The PDK used here is ASAP7 with modified .lib files: the timing, capacitance and power values were changed, while the .lef, .gds and wire RC files are unchanged. All results below are for the modified .lib, and differ from what the original PDK gives.

`src/rtl/seg_scan_driver.sv`:
```
// Time-multiplexed 7-segment scan driver.
// Shadows the BCD digits and decimal points once per frame so a frame never mixes
// old and new values, then scans one digit at a time onto shared segment lines.
// Supports optional leading-zero blanking and per-digit blink.
module seg_scan_driver #(
  parameter int DIGITS         = 4,
  parameter int CLK_SET        = 50_000_000,
  parameter int SCAN_HZ        = 1000,
  parameter int BLINK_HZ       = 2,
  parameter int SEG_ACTIVE_LOW = 1,
  parameter int AN_ACTIVE_LOW  = 1
) (
  input  logic                  clk,
  input  logic                  rst,
  input  logic                  en,
  input  logic [4*DIGITS-1:0]   bcd_in,
  input  logic [DIGITS-1:0]     dp_in,
  input  logic                  blank_lz,
  input  logic [DIGITS-1:0]     blink_en,
  output logic [7:0]            seg,
  output logic [DIGITS-1:0]     an,
  output logic                  frame_done
);

  localparam int SCAN_DIV  = CLK_SET / (SCAN_HZ * DIGITS);
  localparam int BLINK_DIV = CLK_SET / (2 * BLINK_HZ);
  localparam int DIV_W     = (SCAN_DIV > 1) ? $clog2(SCAN_DIV) : 1;
  localparam int BLK_W     = (BLINK_DIV > 1) ? $clog2(BLINK_DIV) : 1;
  localparam int IDX_W     = (DIGITS > 1) ? $clog2(DIGITS) : 1;

  logic [DIV_W-1:0]      div_q, div_d;
  logic [IDX_W-1:0]      idx_q, idx_d;
  logic [BLK_W-1:0]      blink_cnt_q, blink_cnt_d;
  logic                  phase_q, phase_d;
  logic [4*DIGITS-1:0]   shadow_bcd_q, shadow_bcd_d;
  logic [DIGITS-1:0]     shadow_dp_q, shadow_dp_d;
  logic                  load_q, load_d;
  logic [7:0]            seg_q, seg_d;
  logic [DIGITS-1:0]     an_q, an_d;
  logic                  frame_done_q, frame_done_d;

  logic                  div_wrap;
  logic                  idx_wrap;
  logic                  blink_wrap;
  logic                  frame_wrap;
  logic [4*DIGITS-1:0]   src_bcd;
  logic [DIGITS-1:0]     src_dp;
  logic [3:0]            digit;
  logic                  zero_from_idx;
  logic                  lz_blank;
  logic                  blink_blank;

  function automatic logic [6:0] seg_decode(input logic [3:0] d);
    logic [6:0] s;
    case (d)
      4'd0:    s = 7'h3F;
      4'd1:    s = 7'h06;
      4'd2:    s = 7'h5B;
      4'd3:    s = 7'h4F;
      4'd4:    s = 7'h66;
      4'd5:    s = 7'h6D;
      4'd6:    s = 7'h7D;
      4'd7:    s = 7'h07;
      4'd8:    s = 7'h7F;
      4'd9:    s = 7'h6F;
      default: s = 7'h40;
    endcase
    return s;
  endfunction

  // Terminal-count detection and selection of the digit currently being scanned.
  // Right after reset the shadow is still empty, so the incoming value is shown directly
  // on the same edge it is captured.
  always_comb begin
    div_wrap    = (div_q == DIV_W'(SCAN_DIV - 1));
    idx_wrap    = (idx_q == IDX_W'(DIGITS - 1));
    blink_wrap  = (blink_cnt_q == BLK_W'(BLINK_DIV - 1));
    frame_wrap  = en && div_wrap && idx_wrap;
    src_bcd     = load_q ? bcd_in : shadow_bcd_q;
    src_dp      = load_q ? dp_in  : shadow_dp_q;
    digit       = src_bcd[4*int'(idx_q) +: 4];
    zero_from_idx = 1'b1;
    for (int j = 0; j < DIGITS; j++) begin
      if (j >= int'(idx_q) && src_bcd[4*j +: 4] != 4'd0) begin
        zero_from_idx = 1'b0;
      end
    end
    lz_blank    = blank_lz && (idx_q != '0) && zero_from_idx;
    blink_blank = phase_q && blink_en[idx_q];
  end

  // Next-state: counters advance only while enabled; outputs go dark when disabled or blanked.
  always_comb begin
    div_d        = div_q;
    idx_d        = idx_q;
    blink_cnt_d  = blink_cnt_q;
    phase_d      = phase_q;
    shadow_bcd_d = shadow_bcd_q;
    shadow_dp_d  = shadow_dp_q;
    load_d       = load_q;
    frame_done_d = 1'b0;
    seg_d        = 8'h00;
    an_d         = '0;
    if (en) begin
      if (div_wrap) begin
        div_d = '0;
        idx_d = idx_wrap ? '0 : idx_q + IDX_W'(1);
      end else begin
        div_d = div_q + DIV_W'(1);
      end
      if (blink_wrap) begin
        blink_cnt_d = '0;
        phase_d     = ~phase_q;
      end else begin
        blink_cnt_d = blink_cnt_q + BLK_W'(1);
      end
      if (load_q || frame_wrap) begin
        shadow_bcd_d = bcd_in;
        shadow_dp_d  = dp_in;
        load_d       = 1'b0;
      end
      frame_done_d = frame_wrap;
      if (!(lz_blank || blink_blank)) begin
        an_d[idx_q] = 1'b1;
        seg_d       = {src_dp[idx_q], seg_decode(digit)};
      end
    end
  end

  // State register with synchronous reset; the load flag captures inputs on the first enabled cycle.
  always_ff @(posedge clk) begin
    if (rst) begin
      div_q        <= '0;
      idx_q        <= '0;
      blink_cnt_q  <= '0;
      phase_q      <= 1'b0;
      shadow_bcd_q <= '0;
      shadow_dp_q  <= '0;
      load_q       <= 1'b1;
      seg_q        <= 8'h00;
      an_q         <= '0;
      frame_done_q <= 1'b0;
    end else begin
      div_q        <= div_d;
      idx_q        <= idx_d;
      blink_cnt_q  <= blink_cnt_d;
      phase_q      <= phase_d;
      shadow_bcd_q <= shadow_bcd_d;
      shadow_dp_q  <= shadow_dp_d;
      load_q       <= load_d;
      seg_q        <= seg_d;
      an_q         <= an_d;
      frame_done_q <= frame_done_d;
    end
  end

  // Pin polarity applied after the registers; all-zero internal state means all lamps off.
  always_comb begin
    seg        = (SEG_ACTIVE_LOW != 0) ? ~seg_q : seg_q;
    an         = (AN_ACTIVE_LOW != 0) ? ~an_q : an_q;
    frame_done = frame_done_q;
  end

endmodule

```
`config.mk`:
```
export PLATFORM = asap7
export DESIGN_NAME = seg_scan_driver
export DESIGN_NICKNAME = d
export VERILOG_FILES = /design/src/rtl/seg_scan_driver.sv
export SDC_FILE = /design/constraint.sdc
export NUM_CORES = 1
export LEC_CHECK = 0
export BC_NLDM_LIB_FILES = /design/modified/asap7sc7p5t_AO_RVT_FF_nldm_211120.lib /design/modified/asap7sc7p5t_INVBUF_RVT_FF_nldm_220122.lib /design/modified/asap7sc7p5t_OA_RVT_FF_nldm_211120.lib /design/modified/asap7sc7p5t_SIMPLE_RVT_FF_nldm_211120.lib /design/modified/asap7sc7p5t_SEQ_RVT_FF_nldm_220123.lib
export BUFFER_PORTS_ARGS = -buffer_cell BUFx2_ASAP7_75t_R
export CORE_ASPECT_RATIO = 0.7
export CORE_MARGIN = 1.5
export CORE_UTILIZATION = 45
export CORNER = BC
export CTS_CLUSTER_SIZE = 16
export DETAILED_ROUTE_END_ITERATION = 10
export PLACE_DENSITY_LB_ADDON = 0.3
export SYNTH_ARGS = -nofsm -noshare
export SYNTH_HDL_FRONTEND = slang
export SYNTH_SLANG_ARGS = --single-unit
```
`constraint.sdc`:
```
# times in ps, capacitances in fF
create_clock -name clk -period 350 [get_ports clk]
set_input_delay 0 -clock clk [delete_from_list [all_inputs] [get_ports clk]]
set_output_delay 0 -clock clk [all_outputs]
set_load 0.5 [all_outputs]
```
`asap7_excerpts/config.mk`:
```
# Some lines of asap7/config.mk
# The design's config.mk overrides what is set with ?=.
export DONT_USE_CELLS          = *x1p*_ASAP7* *xp*_ASAP7*
export DONT_USE_CELLS          += SDF* ICG*
export IO_PLACER_H             ?= M4
export IO_PLACER_V             ?= M5
export MIN_ROUTING_LAYER       ?= M2
export MIN_CLK_ROUTING_LAYER   ?= M4
export MAX_ROUTING_LAYER       ?= M7
```
`asap7_excerpts/tech.lef`:
```
# Some lines of asap7/lef/asap7_tech_1x_201209.lef
LAYER M1
  TYPE ROUTING ;
  DIRECTION VERTICAL ;
  PITCH 0.036 ;
  WIDTH 0.018 ;
END M1
LAYER M2
  TYPE ROUTING ;
  DIRECTION HORIZONTAL ;
  WIDTH 0.018 ;
  PITCH 0.045 0.036 ;
END M2
LAYER M3
  TYPE ROUTING ;
  DIRECTION VERTICAL ;
  PITCH 0.036 ;
  WIDTH 0.018 ;
END M3
LAYER M4
  TYPE ROUTING ;
  DIRECTION HORIZONTAL ;
  PITCH 0.048 ;
  WIDTH 0.024 ;
END M4
LAYER M5
  TYPE ROUTING ;
  DIRECTION VERTICAL ;
  PITCH 0.048 ;
  WIDTH 0.024 ;
END M5
LAYER M6
  TYPE ROUTING ;
  DIRECTION HORIZONTAL ;
  PITCH 0.064 ;
  WIDTH 0.032 ;
END M6
LAYER M7
  TYPE ROUTING ;
  DIRECTION VERTICAL ;
  PITCH 0.064 ;
  WIDTH 0.032 ;
  TYPE ROUTING ;
  DIRECTION VERTICAL ;
END M7
# Some lines of asap7/lef/asap7sc7p5t_28_R_1x_220121a.lef
SITE asap7sc7p5t
  CLASS CORE ;
  SIZE 0.054 BY 0.270 ;
END asap7sc7p5t
```
`asap7_excerpts/setRC.tcl`:
```
# Some lines of asap7/setRC.tcl
# kohm/um and fF/um, for estimates until the routed wires are extracted.
set_layer_rc -layer M2 -resistance 4.62311E-02 -capacitance 1.84542E-01
set_layer_rc -layer M3 -resistance 3.63251E-02 -capacitance 1.53955E-01
set_layer_rc -layer M4 -resistance 2.03083E-02 -capacitance 1.89434E-01
set_layer_rc -layer M5 -resistance 1.93005E-02 -capacitance 1.71593E-01
set_layer_rc -layer M6 -resistance 1.18619E-02 -capacitance 1.76146E-01
set_layer_rc -layer M7 -resistance 1.25311E-02 -capacitance 1.47030E-01
set_wire_rc -signal -resistance 3.23151E-02 -capacitance 1.73323E-01
set_wire_rc -clock -resistance 5.13971E-02 -capacitance 1.44549E-01
```
`asap7_excerpts/modified/cells.lib`:
```
/* modified .lib (not the original values) */
/* Excerpt of the modified library that the flow read. It holds, for a selection of cell families,
   the type with the most total area after synthesis of the first run. Some cells of the worst setup
   path after synthesis of the first run are included. Some of that path's arcs have their delay
   table, with only the index points near the path's slews and loads. The other tables are samples,
   cut to their first index points. Units and nominal conditions, the same in each file, are given
   once. Everything else is left out. */
/* /design/modified/asap7sc7p5t_AO_RVT_FF_nldm_211120.lib (modified) */
library (asap7sc7p5t_AO_RVT_FF_nldm_211120) {
  delay_model : table_lookup;
  capacitive_load_unit (1,ff);
  leakage_power_unit : "1pW";
  time_unit : "1ps";
  voltage_unit : "1V";
  input_threshold_pct_fall : 50;
  input_threshold_pct_rise : 50;
  nom_voltage : 0.77;
  output_threshold_pct_fall : 50;
  output_threshold_pct_rise : 50;
  slew_lower_threshold_pct_fall : 10;
  slew_lower_threshold_pct_rise : 10;
  slew_upper_threshold_pct_fall : 90;
  slew_upper_threshold_pct_rise : 90;
  lu_table_template (delay_template_7x7_x1) {
    variable_1 : input_net_transition;
    variable_2 : total_output_net_capacitance;
  }
  cell (AO21x1_ASAP7_75t_R) {
    area : 0.08748;
    leakage_power () {
      value : 179.613;
    }
    pin (Y) {
      direction : output;
      function : "(A1 * A2) + (B)";
      timing () {
        related_pin : "A1";
        timing_sense : positive_unate;
        timing_type : combinational;
        cell_rise (delay_template_7x7_x1) {
          index_1 ("5, 10");
          index_2 ("0.72, 1.44, 2.88");
          values ( \
            "13.9052, 16.4704, 21.0651", \
            "14.8953, 17.4647, 22.0533" \
          );
        }
      }
    }
    pin (A1) {
      direction : input;
      capacitance : 0.76261;
      rise_capacitance : 0.76261;
      fall_capacitance : 0.752264;
    }
    pin (A2) {
      direction : input;
      capacitance : 0.780033;
      rise_capacitance : 0.780033;
      fall_capacitance : 0.779821;
    }
    pin (B) {
      direction : input;
      capacitance : 0.780389;
      rise_capacitance : 0.770986;
      fall_capacitance : 0.780389;
    }
  }
}
/* /design/modified/asap7sc7p5t_INVBUF_RVT_FF_nldm_220122.lib (modified) */
library (asap7sc7p5t_INVBUF_RVT_FF_nldm_211120) {
  lu_table_template (delay_template_7x7_x1) {
    variable_1 : input_net_transition;
    variable_2 : total_output_net_capacitance;
  }
  cell (BUFx2_ASAP7_75t_R) {
    area : 0.0729;
    leakage_power () {
      value : 100.025;
    }
    pin (Y) {
      direction : output;
      function : "A";
      timing () {
        related_pin : "A";
        timing_sense : positive_unate;
        timing_type : combinational;
        cell_rise (delay_template_7x7_x1) {
          index_1 ("5, 10, 20");
          index_2 ("1.44, 2.88, 5.76");
          values ( \
            "10.7797, 12.7225, 16.1674", \
            "12.075, 14.0128, 17.4598", \
            "14.3705, 16.2962, 19.7345" \
          );
        }
      }
    }
    pin (A) {
      direction : input;
      capacitance : 0.796318;
      rise_capacitance : 0.796318;
      fall_capacitance : 0.795854;
    }
  }
  cell (INVx1_ASAP7_75t_R) {
    area : 0.04374;
    leakage_power () {
      value : 42.0749;
    }
    pin (Y) {
      direction : output;
      function : "!A";
      timing () {
        related_pin : "A";
        timing_sense : negative_unate;
        timing_type : combinational;
        cell_rise (delay_template_7x7_x1) {
          index_1 ("5, 10, 20");
          index_2 ("0.72, 1.44, 2.88");
          values ( \
            "4.7877, 6.60815, 10.1729", \
            "6.15016, 8.15834, 11.707", \
            "8.0783, 10.7458, 14.9491" \
          );
        }
      }
    }
    pin (A) {
      direction : input;
      capacitance : 0.656367;
      rise_capacitance : 0.656331;
      fall_capacitance : 0.656367;
    }
  }
}
/* /design/modified/asap7sc7p5t_OA_RVT_FF_nldm_211120.lib (modified) */
library (asap7sc7p5t_OA_RVT_FF_nldm_211120) {
  lu_table_template (delay_template_7x7_x1) {
    variable_1 : input_net_transition;
    variable_2 : total_output_net_capacitance;
  }
  power_lut_template (power_template_7x7_x1) {
    variable_1 : input_transition_time;
    variable_2 : total_output_net_capacitance;
  }
  cell (OA211x2_ASAP7_75t_R) {
    area : 0.11664;
    leakage_power () {
      value : 110.969;
    }
    pin (Y) {
      direction : output;
      function : "(A1 * B * C) + (A2 * B * C)";
      timing () {
        related_pin : "A1";
        timing_sense : positive_unate;
        timing_type : combinational;
        cell_rise (delay_template_7x7_x1) {
          index_1 ("5, 10, 20");
          index_2 ("1.44, 2.88");
          values ( \
            "14.7128, 16.9051", \
            "15.7918, 17.9113", \
            "17.8692, 20.0401" \
          );
        }
      }
      internal_power () {
        related_pin : "C";
        when : "(!A1 * A2 * B)";
        rise_power (power_template_7x7_x1) {
          index_1 ("5, 10, 20");
          index_2 ("1.44, 2.88");
          values ( \
            "0.135448, 0.138989", \
            "0.134192, 0.137613", \
            "0.132633, 0.135523" \
          );
        }
      }
    }
    pin (A1) {
      direction : input;
      capacitance : 0.557401;
      rise_capacitance : 0.552738;
      fall_capacitance : 0.557401;
    }
    pin (A2) {
      direction : input;
      capacitance : 0.587532;
      rise_capacitance : 0.587169;
      fall_capacitance : 0.587532;
    }
    pin (B) {
      direction : input;
      capacitance : 0.450128;
      rise_capacitance : 0.450128;
      fall_capacitance : 0.4432;
    }
    pin (C) {
      direction : input;
      capacitance : 0.460679;
      rise_capacitance : 0.460679;
      fall_capacitance : 0.452316;
    }
  }
}
/* /design/modified/asap7sc7p5t_SIMPLE_RVT_FF_nldm_211120.lib (modified) */
library (asap7sc7p5t_SIMPLE_RVT_FF_nldm_250407) {
  lu_table_template (delay_template_7x7) {
    variable_1 : input_net_transition;
    variable_2 : total_output_net_capacitance;
  }
  power_lut_template (power_template_7x7) {
    variable_1 : input_transition_time;
    variable_2 : total_output_net_capacitance;
  }
  cell (AND2x2_ASAP7_75t_R) {
    area : 0.08748;
    cell_leakage_power : 158.104;
    leakage_power () {
      value : 158.104;
    }
    pin (Y) {
      direction : output;
      function : "(A * B)";
      timing () {
        related_pin : "B";
        timing_sense : positive_unate;
        timing_type : combinational;
        cell_rise (delay_template_7x7) {
          index_1 ("5, 10");
          index_2 ("1.44, 2.88, 5.76");
          values ( \
            "12.3697, 14.5044, 18.1748", \
            "13.6063, 15.7317, 19.4135" \
          );
        }
      }
    }
    pin (A) {
      direction : input;
      capacitance : 0.706909;
      rise_capacitance : 0.706909;
      fall_capacitance : 0.692795;
    }
    pin (B) {
      direction : input;
      capacitance : 0.721264;
      rise_capacitance : 0.720174;
      fall_capacitance : 0.721264;
    }
  }
  cell (NAND2x1_ASAP7_75t_R) {
    area : 0.08748;
    cell_leakage_power : 126.329;
    leakage_power () {
      value : 126.329;
    }
    pin (Y) {
      direction : output;
      function : "(!A) + (!B)";
      timing () {
        related_pin : "A";
        timing_sense : negative_unate;
        timing_type : combinational;
        cell_rise (delay_template_7x7) {
          index_1 ("5, 10, 20");
          index_2 ("0.72, 1.44");
          values ( \
            "10.0814, 12.6844", \
            "12.2122, 14.8307", \
            "15.9826, 19.0982" \
          );
        }
      }
      internal_power () {
        related_pin : "B";
        rise_power (power_template_7x7) {
          index_1 ("5, 10, 20");
          index_2 ("0.72, 1.44, 2.88");
          values ( \
            "0.271942, 0.29732, 0.320541", \
            "0.248027, 0.270045, 0.295656", \
            "0.239572, 0.252744, 0.270416" \
          );
        }
      }
    }
    pin (A) {
      direction : input;
      capacitance : 1.38109;
      rise_capacitance : 1.38109;
      fall_capacitance : 1.338;
    }
    pin (B) {
      direction : input;
      capacitance : 1.3831;
      rise_capacitance : 1.38104;
      fall_capacitance : 1.3831;
    }
  }
  cell (NOR2x1_ASAP7_75t_R) {
    area : 0.08748;
    cell_leakage_power : 50.0015;
    leakage_power () {
      value : 50.0015;
    }
    pin (Y) {
      direction : output;
      function : "(!A * !B)";
      timing () {
        related_pin : "A";
        timing_sense : negative_unate;
        timing_type : combinational;
        cell_rise (delay_template_7x7) {
          index_1 ("5, 10, 20");
          index_2 ("0.72, 1.44, 2.88");
          values ( \
            "7.20765, 9.21438, 13.1393", \
            "8.5023, 10.5731, 14.5176", \
            "10.1702, 12.6392, 17.0222" \
          );
        }
      }
    }
    pin (A) {
      direction : input;
      capacitance : 1.06765;
      rise_capacitance : 1.0317;
      fall_capacitance : 1.06765;
    }
    pin (B) {
      direction : input;
      capacitance : 1.08211;
      rise_capacitance : 1.08211;
      fall_capacitance : 1.08019;
    }
  }
  cell (OR3x1_ASAP7_75t_R) {
    area : 0.08748;
    cell_leakage_power : 102.657;
    leakage_power () {
      value : 102.657;
    }
    pin (Y) {
      direction : output;
      function : "(A) + (B) + (C)";
      timing () {
        related_pin : "B";
        timing_sense : positive_unate;
        timing_type : combinational;
        cell_fall (delay_template_7x7) {
          index_1 ("10, 20, 40, 80");
          index_2 ("0.72, 1.44, 2.88");
          values ( \
            "25.5462, 28.7691, 34.128", \
            "28.3182, 31.5384, 36.9088", \
            "32.7443, 36.0704, 41.6167", \
            "39.6232, 43.1122, 48.7765" \
          );
        }
      }
      timing () {
        related_pin : "C";
        timing_sense : positive_unate;
        timing_type : combinational;
        cell_fall (delay_template_7x7) {
          index_1 ("10, 20, 40");
          index_2 ("1.44, 2.88");
          values ( \
            "29.2302, 34.5956", \
            "31.3608, 36.7286", \
            "34.6814, 40.2042" \
          );
        }
      }
    }
    pin (A) {
      direction : input;
      capacitance : 0.647158;
      rise_capacitance : 0.647158;
      fall_capacitance : 0.645942;
    }
    pin (B) {
      direction : input;
      capacitance : 0.607055;
      rise_capacitance : 0.595445;
      fall_capacitance : 0.607055;
    }
    pin (C) {
      direction : input;
      capacitance : 0.639805;
      rise_capacitance : 0.626831;
      fall_capacitance : 0.639805;
    }
  }
  cell (XOR2x2_ASAP7_75t_R) {
    area : 0.16038;
    cell_leakage_power : 230.271;
    leakage_power () {
      value : 230.271;
    }
    pin (Y) {
      direction : output;
      function : "(A * !B) + (!A * B)";
      timing () {
        related_pin : "B";
        timing_sense : non_unate;
        timing_type : combinational;
        cell_rise (delay_template_7x7) {
          index_1 ("20, 40");
          index_2 ("1.44, 2.88");
          values ( \
            "30.904, 33.7635", \
            "35.7314, 38.5782" \
          );
        }
      }
    }
    pin (A) {
      direction : input;
      capacitance : 1.3842;
      rise_capacitance : 1.27702;
      fall_capacitance : 1.3842;
    }
    pin (B) {
      direction : input;
      capacitance : 1.50362;
      rise_capacitance : 1.50362;
      fall_capacitance : 1.49453;
    }
  }
}
/* /design/modified/asap7sc7p5t_SEQ_RVT_FF_nldm_220123.lib (modified) */
library (asap7sc7p5t_SEQ_RVT_FF_nldm_220123) {
  lu_table_template (delay_template_7x7) {
    variable_1 : input_net_transition;
    variable_2 : total_output_net_capacitance;
  }
  power_lut_template (passive_power_template_7x1) {
    variable_1 : input_transition_time;
  }
  cell (DFFHQNx1_ASAP7_75t_R) {
    area : 0.2916;
    leakage_power () {
      value : 274.27;
    }
    pin (QN) {
      direction : output;
      function : "IQN";
      timing () {
        related_pin : "CLK";
        timing_sense : non_unate;
        timing_type : rising_edge;
        cell_fall (delay_template_7x7) {
          index_1 ("5, 10");
          index_2 ("1.44, 2.88, 5.76");
          values ( \
            "40.0837, 46.5534, 56.4766", \
            "41.7952, 48.2664, 58.1885" \
          );
        }
      }
    }
    pin (CLK) {
      direction : input;
      capacitance : 0.51157;
      rise_capacitance : 0.5071;
      fall_capacitance : 0.51157;
      internal_power () {
        when : "(!D * !QN)";
        fall_power (passive_power_template_7x1) {
          index_1 ("5, 10, 20");
          values ( \
            "0.642345, 0.63716, 0.632546" \
          );
        }
      }
    }
    pin (D) {
      direction : input;
      capacitance : 0.608923;
      rise_capacitance : 0.608923;
      fall_capacitance : 0.606871;
    }
    ff (IQN,IQNN) {
      clocked_on : "CLK";
      next_state : "!D";
    }
  }
}
```
The following results are with the modified .lib, not the original.
# Cells and area after synthesis of the first run, for the excerpt's cell types
[synth_cell_usage]
columns = ["cell_type", "count", "total_area_um2"]
rows = [
  ["DFFHQNx1", 75, 21.870],
  ["NAND2x1", 55, 4.811],
  ["OA211x2", 30, 3.499],
  ["AND2x2", 32, 2.799],
  ["XOR2x2", 12, 1.925],
  ["OR3x1", 21, 1.837],
  ["BUFx2", 22, 1.604],
  ["AO21x1", 11, 0.962],
  ["NOR2x1", 10, 0.875],
  ["INVx1", 19, 0.831],
  ["types not in the excerpt (21)", 127, 13.457],
  ["total", 414, 54.471],
]

# Slew, load and delay along the worst setup path after synthesis of the first run
# OpenSTA, ideal clock, no wires.
[synth_launch]
path_kind = "register -> register"
launch_clk_at_ps = 0.0
[synth_arcs]
columns = ["cell_type", "arc", "edge_in_out", "input_slew_ps", "output_load_fF", "arc_delay_ps"]
rows = [
  ["DFFHQNx1", "CLK->QN", "rise->fall", 0.0, 3.25, 46.1],
  ["OR3x1", "B->Y", "fall->fall", 29.7, 0.62, 30.0],
  ["OR4x1", "D->Y", "fall->fall", 10.7, 2.54, 41.4],
  ["OR4x1", "D->Y", "fall->fall", 24.5, 3.85, 48.6],
  ["OR3x1", "C->Y", "fall->fall", 32.3, 2.25, 36.5],
  ["XOR2x2", "B->Y", "fall->rise", 20.6, 0.72, 29.6],
  ["AND2x2", "B->Y", "rise->rise", 7.7, 0.61, 11.8],
]
[synth_capture]
arrival_time_ps = 244.1
required_ps = 333.3
setup_slack_ps = 89.2

The following results are with the modified .lib, not the original.
==> results.sh, run 1 <==
export IMPL_clock_latency_ps=41
export IMPL_maxCapViolations=0
export IMPL_fin_area_um2=64.97
export IMPL_worst_pin_slew_ps=93.09
export IMPL_syn_num_nets=442
export IMPL_avgSynthCellArea_um2=0.1316
export IMPL_synth_xor_area_share_pct=6.237
export IMPL_synth_seq_cells=75
export IMPL_regToRegStartpoint="idx_q[0]"
export IMPL_ir_worst_vdd_mv=2.659
export IMPL_synth_top_area_share_pct=40.15
export IMPL_synth_comb_area_leader="simple AND/OR/NAND/NOR gates"
export IMPL_yosysWarnings=1
export IMPL_crit_chain="INVx1, AND4x1, OR4x1, NOR2x1, OR2x2, AND4x1"
export IMPL_drt_iter0_drc=113
export IMPL_utilization_pct=55.57
export IMPL_ant_nets=0
export IMPL_cp_required_ps=382
export IMPL_synthesis_instances=414
export IMPL_synth_fa_ha_area_share_pct=0
export IMPL_synthToLayoutAreaGrowth_pct=19.27
export IMPL_cp_max_fo=13
export IMPL_slew_violations=0
export IMPL_cts_num_sinks=75
export IMPL_hold_viol=0
export IMPL_hold_ws_ps=1.032
export IMPL_wire_per_inst_um=1.795
export IMPL_critical_path_slowest_cell="DFFHQNx1"
export IMPL_crit_top_cell="AND4x1"
export IMPL_place_congestion=0.6063
export IMPL_grt_overflow=0
export IMPL_cts_root_buffer="BUFx4"
export IMPL_die_h_um=12.21
export IMPL_synth_area_leaders="DFFHQNx1, NAND2x1, OA211x2"
export IMPL_dieArea_um2=197.1
export IMPL_setup_viol=0
export IMPL_synth_largest_area_cell="DFFHQNx1"
export IMPL_rows=33
export IMPL_critical_path_class="reg -> reg"
export IMPL_tns_ps=0
export IMPL_placed_area_um2=58.15
export IMPL_crit_arrival_ps=326
export IMPL_rsz0062_at_grt="false"
export IMPL_ys_async_sr_fraction_pct=0
export IMPL_totalPowerFinal_w=0.0005918
export IMPL_clk_pin_slew_ps=15
export IMPL_synthSimpleGateAreaFrac_pct=34.98
export IMPL_critPathLaunchType="flip-flop"
export IMPL_period_share_pct=83.94
export IMPL_numCtsBuffers=9
export IMPL_portBuffers=40
export IMPL_syn_area_um2=54.47
export IMPL_synth_most_common_cell="DFFHQNx1"
export IMPL_synth_compound_area_share_pct=13.54
export IMPL_drt_total_wl_um=1061
export IMPL_synth_common_cells="DFFHQNx1, NAND2x1, AND2x2"
export IMPL_routed_via_count=4059
export IMPL_ys_types=31
export IMPL_die_w_um=16.15
export IMPL_fin_crit_ps=293.8
export IMPL_skew_ps=2.357
export IMPL_grt_pass1_vias=3739
export IMPL_via_per_inst=6.868
export IMPL_grt_max_degree=46
export IMPL_dp_hpwl_um=739.2
export IMPL_core_area_um2=116.9
export IMPL_nNetsFinal=549
export IMPL_start_util_pct=46.59
export IMPL_power_density_mw_per_mm2=9109
export IMPL_hp_class="in -> reg"
export IMPL_synth_ff_type="DFFHQNx1"
export IMPL_htreeDepth=3
export IMPL_slew_limit_headroom_pct=70.91
export IMPL_cts_tree="done"
export IMPL_grt_use_total_pct=6.650
export IMPL_post_cts_resized=0
export IMPL_ios=41
export IMPL_drt_drc_violations_left=0
export IMPL_startpoint="idx_q[0]"
export IMPL_clk_path_buf_depth=2
export IMPL_slowest_delay_ps=80
export IMPL_ctsHoldBuffers=72
export IMPL_hold_start="dp_in[0]"
export IMPL_power_leakage_nw=64.67
export IMPL_dr_pass1_iters=4
export IMPL_grt_first_pass_wirelength_um=1719
export IMPL_cts_setup_buffers=0
export IMPL_status="complete, no violations"
export IMPL_cp_end_kind="flip-flop"
export IMPL_diodes=0
export IMPL_drive_above_1_share_pct=46.29
export IMPL_seq_area_frac_synth_pct=40.15
export IMPL_clock_fmax_mhz=3404
## registers in the layout, indices dropped and copies added (netlist names)
name	count
phase_q	1
seg_q	8
shadow_bcd_q	16
load_q	1
blink_cnt_q	24
shadow_dp_q	4
frame_done	1
idx_q	2
div_q	14
an_q	4
## area by class of cell
| type | instances | area [um^2] |
|---|---|---|
| Inverter | 20 | 0.9331 |
| Fill cell | 582 | 51.95 |
| Tap cell | 66 | 1.925 |
| Clock buffer | 12 | 1.268 |
| Sequential cell | 75 | 21.87 |
| Multi-Input combinational cell | 295 | 29.83 |
| Clock inverter | 3 | 0.2333 |
| Timing Repair Buffer | 120 | 8.908 |
## per-stage QoR
step | setup slack [ps] | cells
final | 56.20 | 591
after global routing | 47.34 | 591
after CTS | 60.16 | 590
after detailed placement | 56.46 | 503
after global placement | 65.04 | 503
after floorplan | 89.22 | 414
## cell usage in the layout (no fill, tap or decap), types with 12 or more instances in the layout
cell type  count
DFFHQNx1      75
OR2x2         17
INVx1         19
AND3x1        29
BUFx2        113
NAND2x1       55
OR3x1         21
OA211x2       30
OR4x1         17
AND2x2        32
XOR2x2        12
AND4x1        17
## per-layer routing
| layer | GRT usage [%] | wire length, um |
|---|---|---|
| M2 | 16.76 | 472 |
| M3 | 11.08 | 437 |
| M4 | 2.387 | 103 |
| M5 | 2.497 | 47 |
| M6 | 0 | 0 |
| M7 | 0 | 0 |
## logic make-up after synthesis
kind of cell              Yosys count
DFF                                75
buffers and inverters              44
AOI/OAI and AO/OA                  66
and+or+nand+nor                   208
xor gates and xnor gates           21
## final timing paths
path	slack (ps)	end	depth (start not counted)
max	56	seg_q[3]	6
min reg2reg	46	blink_cnt_q[4]	2
max reg2reg	56	seg_q[3]	6
min	1	shadow_dp_q[0]	5
## critical path, delay by kind of cell (launching register included)
| kind | cells | cell delay [ps] |
|---|---|---|
| flip-flops | 1 | 80 |
| AND/OR/NAND/NOR | 5 | 159 |
| buffers and inverters | 1 | 43 |
## report_power, final
group | internal (W) | switching [W]
logic | 0.0000466 | 0.0000572
registers | 0.000297 | 0.0000114
clock network | 0.0000604 | 0.000119
Power figures use the tool's default switching activity.
==> run 2, diff against run 1 <==
- clock period: 350 -> 270 ps (I/O delays scaled with it)
The following results are with the modified .lib, not the original.
==> results.sh, run 2 (synthesis results as in run 1) <==
export IMPL_status="complete, no violations"
export IMPL_nNetsFinal=568
export IMPL_largest_reg_flops=24
export IMPL_dr_pass1_iters=4
export IMPL_place_congestion=0.5586
export IMPL_drt_total_wl_um=1087
export IMPL_hold_viol=0
export IMPL_p_int_w=0.0005327
export IMPL_rows=33
export IMPL_pre_cts_ws_ps=6.043
export IMPL_reg_top3="blink_cnt_q x24, shadow_bcd_q x16, div_q x14"
export IMPL_regToRegStartpoint="div_q[0]"
export IMPL_totalPowerFinal_w=0.0007774
export IMPL_clk_path_buf_depth=2
export IMPL_grt_use_total_pct=6.862
export IMPL_grt_overflow=0
export IMPL_hold_start="rst"
export IMPL_post_cts_resized=0
export IMPL_critPathLaunchType="flip-flop"
export IMPL_period_share_pct=97.48
export IMPL_slew_violations=0
export IMPL_cts_num_sinks=75
export IMPL_wire_per_inst_um=1.779
export IMPL_switching_power_w=0.0002447
export IMPL_slew_limit_headroom_pct=65.15
export IMPL_clock_latency_ps=42
export IMPL_tns_ps=0
export IMPL_drt_iter0_drc=88
export IMPL_ios=41
export IMPL_setup_ws_ps=6.802
export IMPL_cp_max_fo=40
export IMPL_grt_first_pass_wirelength_um=1796
export IMPL_clk_pin_slew_ps=15
export IMPL_utilization_pct=57.16
export IMPL_cp_required_ps=304
export IMPL_seq_area_um2=21.87
export IMPL_cts_root_buffer="BUFx4"
export IMPL_critical_path_class="reg -> reg"
export IMPL_drt_drc_violations_left=0
export IMPL_setup_viol=0
export IMPL_ir_worst_vdd_mv=2.792
export IMPL_grt_max_degree=46
export IMPL_drive_above_1_share_pct=48.07
export IMPL_grt_pass1_vias=3942
export IMPL_power_leakage_nw=67.93
export IMPL_clkPwrFrac_pct=31.0
export IMPL_htreeDepth=3
export IMPL_via_per_inst=6.728
export IMPL_layout_commonest_cell="BUFx2"
export IMPL_ant_nets=0
export IMPL_power_density_mw_per_mm2=11630
export IMPL_start_util_pct=46.59
export IMPL_crit_arrival_ps=297
export IMPL_die_h_um=12.21
export IMPL_routed_via_count=4111
export IMPL_die_w_um=16.15
export IMPL_startpoint="div_q[0]"
export IMPL_clock_fmax_mhz=3799
export IMPL_final_cell_mix="BUFx2, DFFHQNx1, NAND2x1, AND2x2, OA211x2"
export IMPL_portBuffers=40
export IMPL_cp_end_kind="flip-flop"
export IMPL_placed_area_um2=59.84
export IMPL_hp_class="in -> reg"
export IMPL_nFillCells=608
export IMPL_core_area_um2=116.9
export IMPL_diodes=0
export IMPL_top_register="blink_cnt_q"
export IMPL_multi_input_area_um2=29.83
export IMPL_dp_hpwl_um=736.4
export IMPL_cts_tree="done"
export IMPL_synthToLayoutAreaGrowth_pct=22.70
export IMPL_fin_crit_ps=263.2
export IMPL_fin_area_um2=66.83
export IMPL_seqPwrFrac_pct=51.3
export IMPL_pwr_share_comb_pct=17.7
export IMPL_worst_pin_slew_ps=111.5
export IMPL_swShare_pct=31.47
export IMPL_rsz0062_at_grt="false"
export IMPL_dieArea_um2=197.1
export IMPL_maxCapViolations=0
export IMPL_numCtsBuffers=9
export IMPL_skew_ps=3.053
[run 2: final timing paths]
path                     end  slack [ps]  depth (start not counted)
max          shadow_bcd_q[2]           7                          8
min                 div_q[4]       0.004                          4
max reg2reg  shadow_bcd_q[2]           7                          8
min reg2reg   blink_cnt_q[4]          46                          2
[run 2: what timing repair did]
| action | CTS | global route |
|---|---|---|
| endpoints found under the hold margin | 45 | 3 |
| hold buffers | 71 | 3 |
| setup buffers | 0 | 0 |
[run 2: layout make-up]
cell class / count / area share (%)
multi-input cells: 295 / 44.63
clock buffers: 13 / 2.072
repair buffers: 139 / 15.97
clock inverters: 3 / 0.3272
well taps: 66 / 2.880
inverters: 20 / 1.396
flip-flops and latches: 75 / 32.72
[run 2: per-layer routing]
layer | up-vias | GRT usage, % | wire length (um)
M1 | 1695 | - | -
M2 | 2183 | 16.29 | 465
M3 | 195 | 12.52 | 483
M4 | 38 | 2.308 | 90
M5 | 0 | 2.476 | 48
M6 | 0 | 0 | 0
M7 | - | 0 | 0
[run 2: power groups by stage]
stage | Clock (W) | Sequential, W | Combinational [W]
finish | 0.000241 | 0.000399 | 0.000138
global route | 0.000257 | 0.000400 | 0.000145
CTS | 0.000243 | 0.000399 | 0.000135
detailed placement | 0 | 0.000411 | 0.000114
global placement | 0 | 0.000411 | 0.000113
floorplan | 0 | 0.000411 | 0.0000933
[run 2: per-stage QoR]
stage	hold WS, ps	cells
global placement	15.25	521
detailed placement	15.31	521
finish	0.003664	611
CTS	0.004843	608
floorplan	2.355	414
global route	0.6068	611
[run 2: critical path, cell delays in order (launching register included)]
cell and delay (ps):
DFFHQNx1 52, INVx1 14, AND3x1 21, AND4x1 37
AOI22x1 18, BUFx3 31, NAND2x1 26, OA211x2 18
BUFx2 11
==> run 3, diff against run 2 <==
--- a/config.mk
+++ b/config.mk
@@ -8,4 +8,5 @@
 export BC_NLDM_LIB_FILES = /design/modified/asap7sc7p5t_AO_RVT_FF_nldm_211120.lib /design/modified/asap7sc7p5t_INVBUF_RVT_FF_nldm_220122.lib /design/modified/asap7sc7p5t_OA_RVT_FF_nldm_211120.lib /design/modified/asap7sc7p5t_SIMPLE_RVT_FF_nldm_211120.lib /design/modified/asap7sc7p5t_SEQ_RVT_FF_nldm_220123.lib
 export BUFFER_PORTS_ARGS = -buffer_cell BUFx2_ASAP7_75t_R
+export CAP_MARGIN = 20
 export CORE_ASPECT_RATIO = 0.7
 export CORE_MARGIN = 1.5
==> constraint.sdc (replaced) <==
# times in ps, capacitances in fF
create_clock -name clk -period 270 [get_ports clk]
set_input_delay 27 -clock clk [delete_from_list [all_inputs] [get_ports clk]]
set_output_delay 27 -clock clk [all_outputs]
set_load 0.5 [all_outputs]
The following results are with the modified .lib, not the original.
==> results.sh, run 3 (synthesis results as in run 1) <==
export IMPL_status="complete, no violations"
export IMPL_drt_total_wl_um=998
export IMPL_placed_area_um2=60.30
export IMPL_cp_required_ps=303
export IMPL_cp_end_kind="flip-flop"
export IMPL_post_cts_resized=0
export IMPL_dieArea_um2=197.1
export IMPL_grt_use_total_pct=6.361
export IMPL_clk_path_buf_depth=2
export IMPL_drive_above_1_share_pct=43.17
export IMPL_routed_via_count=3858
export IMPL_crit_family="simple AND/OR/NAND/NOR gates"
export IMPL_period_share_pct=96.34
export IMPL_seq_area_um2=21.87
export IMPL_skew_ps=2.870
export IMPL_largest_reg_flops=24
export IMPL_ios=41
export IMPL_reg_top3="blink_cnt_q x24, shadow_bcd_q x16, div_q x14"
export IMPL_nFillCells=614
export IMPL_top_register="blink_cnt_q"
export IMPL_cts_num_sinks=75
export IMPL_cts_setup_buffers=0
export IMPL_grt_max_degree=45
export IMPL_ctsHoldBuffers=19
export IMPL_wire_per_inst_um=1.770
export IMPL_crit_arrival_ps=293
export IMPL_power_leakage_nw=65.39
export IMPL_cp_max_fo=5
export IMPL_cts_root_buffer="BUFx4"
export IMPL_diodes=0
export IMPL_fin_crit_ps=260.1
export IMPL_via_per_inst=6.840
export IMPL_critical_path_slowest_cell="OR4x1"
export IMPL_crit_chain="OR3x1, OR4x1, OR4x1, OR3x1, XOR2x2, AND2x2"
export IMPL_clk_pin_slew_ps=15
export IMPL_die_w_um=16.15
export IMPL_portBuffers=40
export IMPL_ant_nets=0
export IMPL_fin_cells=564
export IMPL_fin_area_um2=63.38
export IMPL_grt_overflow=0
export IMPL_slowest_delay_ps=49
export IMPL_power_density_mw_per_mm2=11900
export IMPL_htreeDepth=3
export IMPL_slew_limit_headroom_pct=68.52
export IMPL_start_util_pct=46.59
export IMPL_post_place_cells=527
export IMPL_grt_first_pass_wirelength_um=1646
export IMPL_hp_class="in -> reg"
export IMPL_grt_pass1_vias=3632
export IMPL_synthToLayoutAreaGrowth_pct=16.35
export IMPL_critical_path_class="reg -> reg"
export IMPL_maxCapViolations=0
export IMPL_setup_viol=0
export IMPL_rsz0062_at_grt="false"
export IMPL_clock_fmax_mhz=3844
export IMPL_path_buf_inv=0
export IMPL_rows=33
export IMPL_cts_tree="done"
export IMPL_tns_ps=0
export IMPL_dr_pass1_iters=3
export IMPL_nNetsFinal=521
export IMPL_core_area_um2=116.9
export IMPL_layout_commonest_cell="DFFHQNx1"
export IMPL_multi_input_area_um2=29.83
export IMPL_clock_latency_ps=41
export IMPL_drt_iter0_drc=86
export IMPL_numCtsBuffers=9
export IMPL_place_congestion=0.5504
export IMPL_rrSetupSlack_ps=10
export IMPL_drt_drc_violations_left=0
export IMPL_dp_hpwl_um=738
export IMPL_slew_violations=0
export IMPL_final_cell_mix="DFFHQNx1, BUFx2, NAND2x1, AND2x2, OA211x2"
export IMPL_ir_worst_vdd_mv=3.126
export IMPL_hold_viol=0
export IMPL_die_h_um=12.21
export IMPL_critPathLaunchType="flip-flop"
export IMPL_worst_pin_slew_ps=100.7
-- run 3: cell count changes in the layout (fill, tap and decap cells not counted) --
cell and delta:
BUFx2 -53, BUFx3 +7, BUFx4f -1, BUFx6f -1
INVx3 +1, INVx4 +1, INVx5 -1
-- run 3: worst reg2reg max path: stages, from the launching register on --
cell	delay, ps
DFFHQNx1	47
OR3x1	29
OR4x1	47
OR4x1	50
OR3x1	37
XOR2x2	30
AND2x2	12
-- run 3: area by class of cell --
class                      count  share of cell area, %
clock buffer                  12                  2.001
tap                           66                  3.037
inverter                      20                  1.472
clock inverter                 4                 0.4371
timing repair buffer          92                  11.48
sequential                    75                  34.51
multi-input combinational    295                  47.07
-- run 3: where the power goes --
part / internal (W) / switching [W] / total [W]
clock: 0.0000801 / 0.000153 / 0.000233
sequential: 0.000385 / 0.0000138 / 0.000398
combinational: 0.0000538 / 0.0000693 / 0.000123
-- run 3: worst paths after layout --
path | from | end | cells after the start
hold / removal | en | blink_cnt_q[1] | 4
hold reg to reg | blink_cnt_q[4] | blink_cnt_q[4] | 2
setup / recovery | blink_cnt_q[4] | blink_cnt_q[20] | 6
setup reg to reg | blink_cnt_q[4] | blink_cnt_q[20] | 6
-- run 3: metal layers --
metal	vias to the layer above	track usage (%)	routed length, um
M2	2040	15.90	440
M6	0	0	0
M7	-	0	0
M3	172	10.76	419
M1	1602	-	-
M5	0	2.476	52
M4	44	2.150	86
-- run 3: stage by stage --
step           utilization, %  hold WS (ps)  setup WS [ps]  total power (W)
2_1_floorplan               -         29.35          9.219        0.0005038
3_3_place_gp            51.58         42.28          9.144        0.0005263
3_5_place_dp            51.58         42.38          6.488        0.0005278
4_1_cts                 54.08        0.2464          10.63        0.0007566
5_1_grt                 54.21         4.799          3.720        0.0007766
6_report                54.21         6.252          9.873        0.0007545
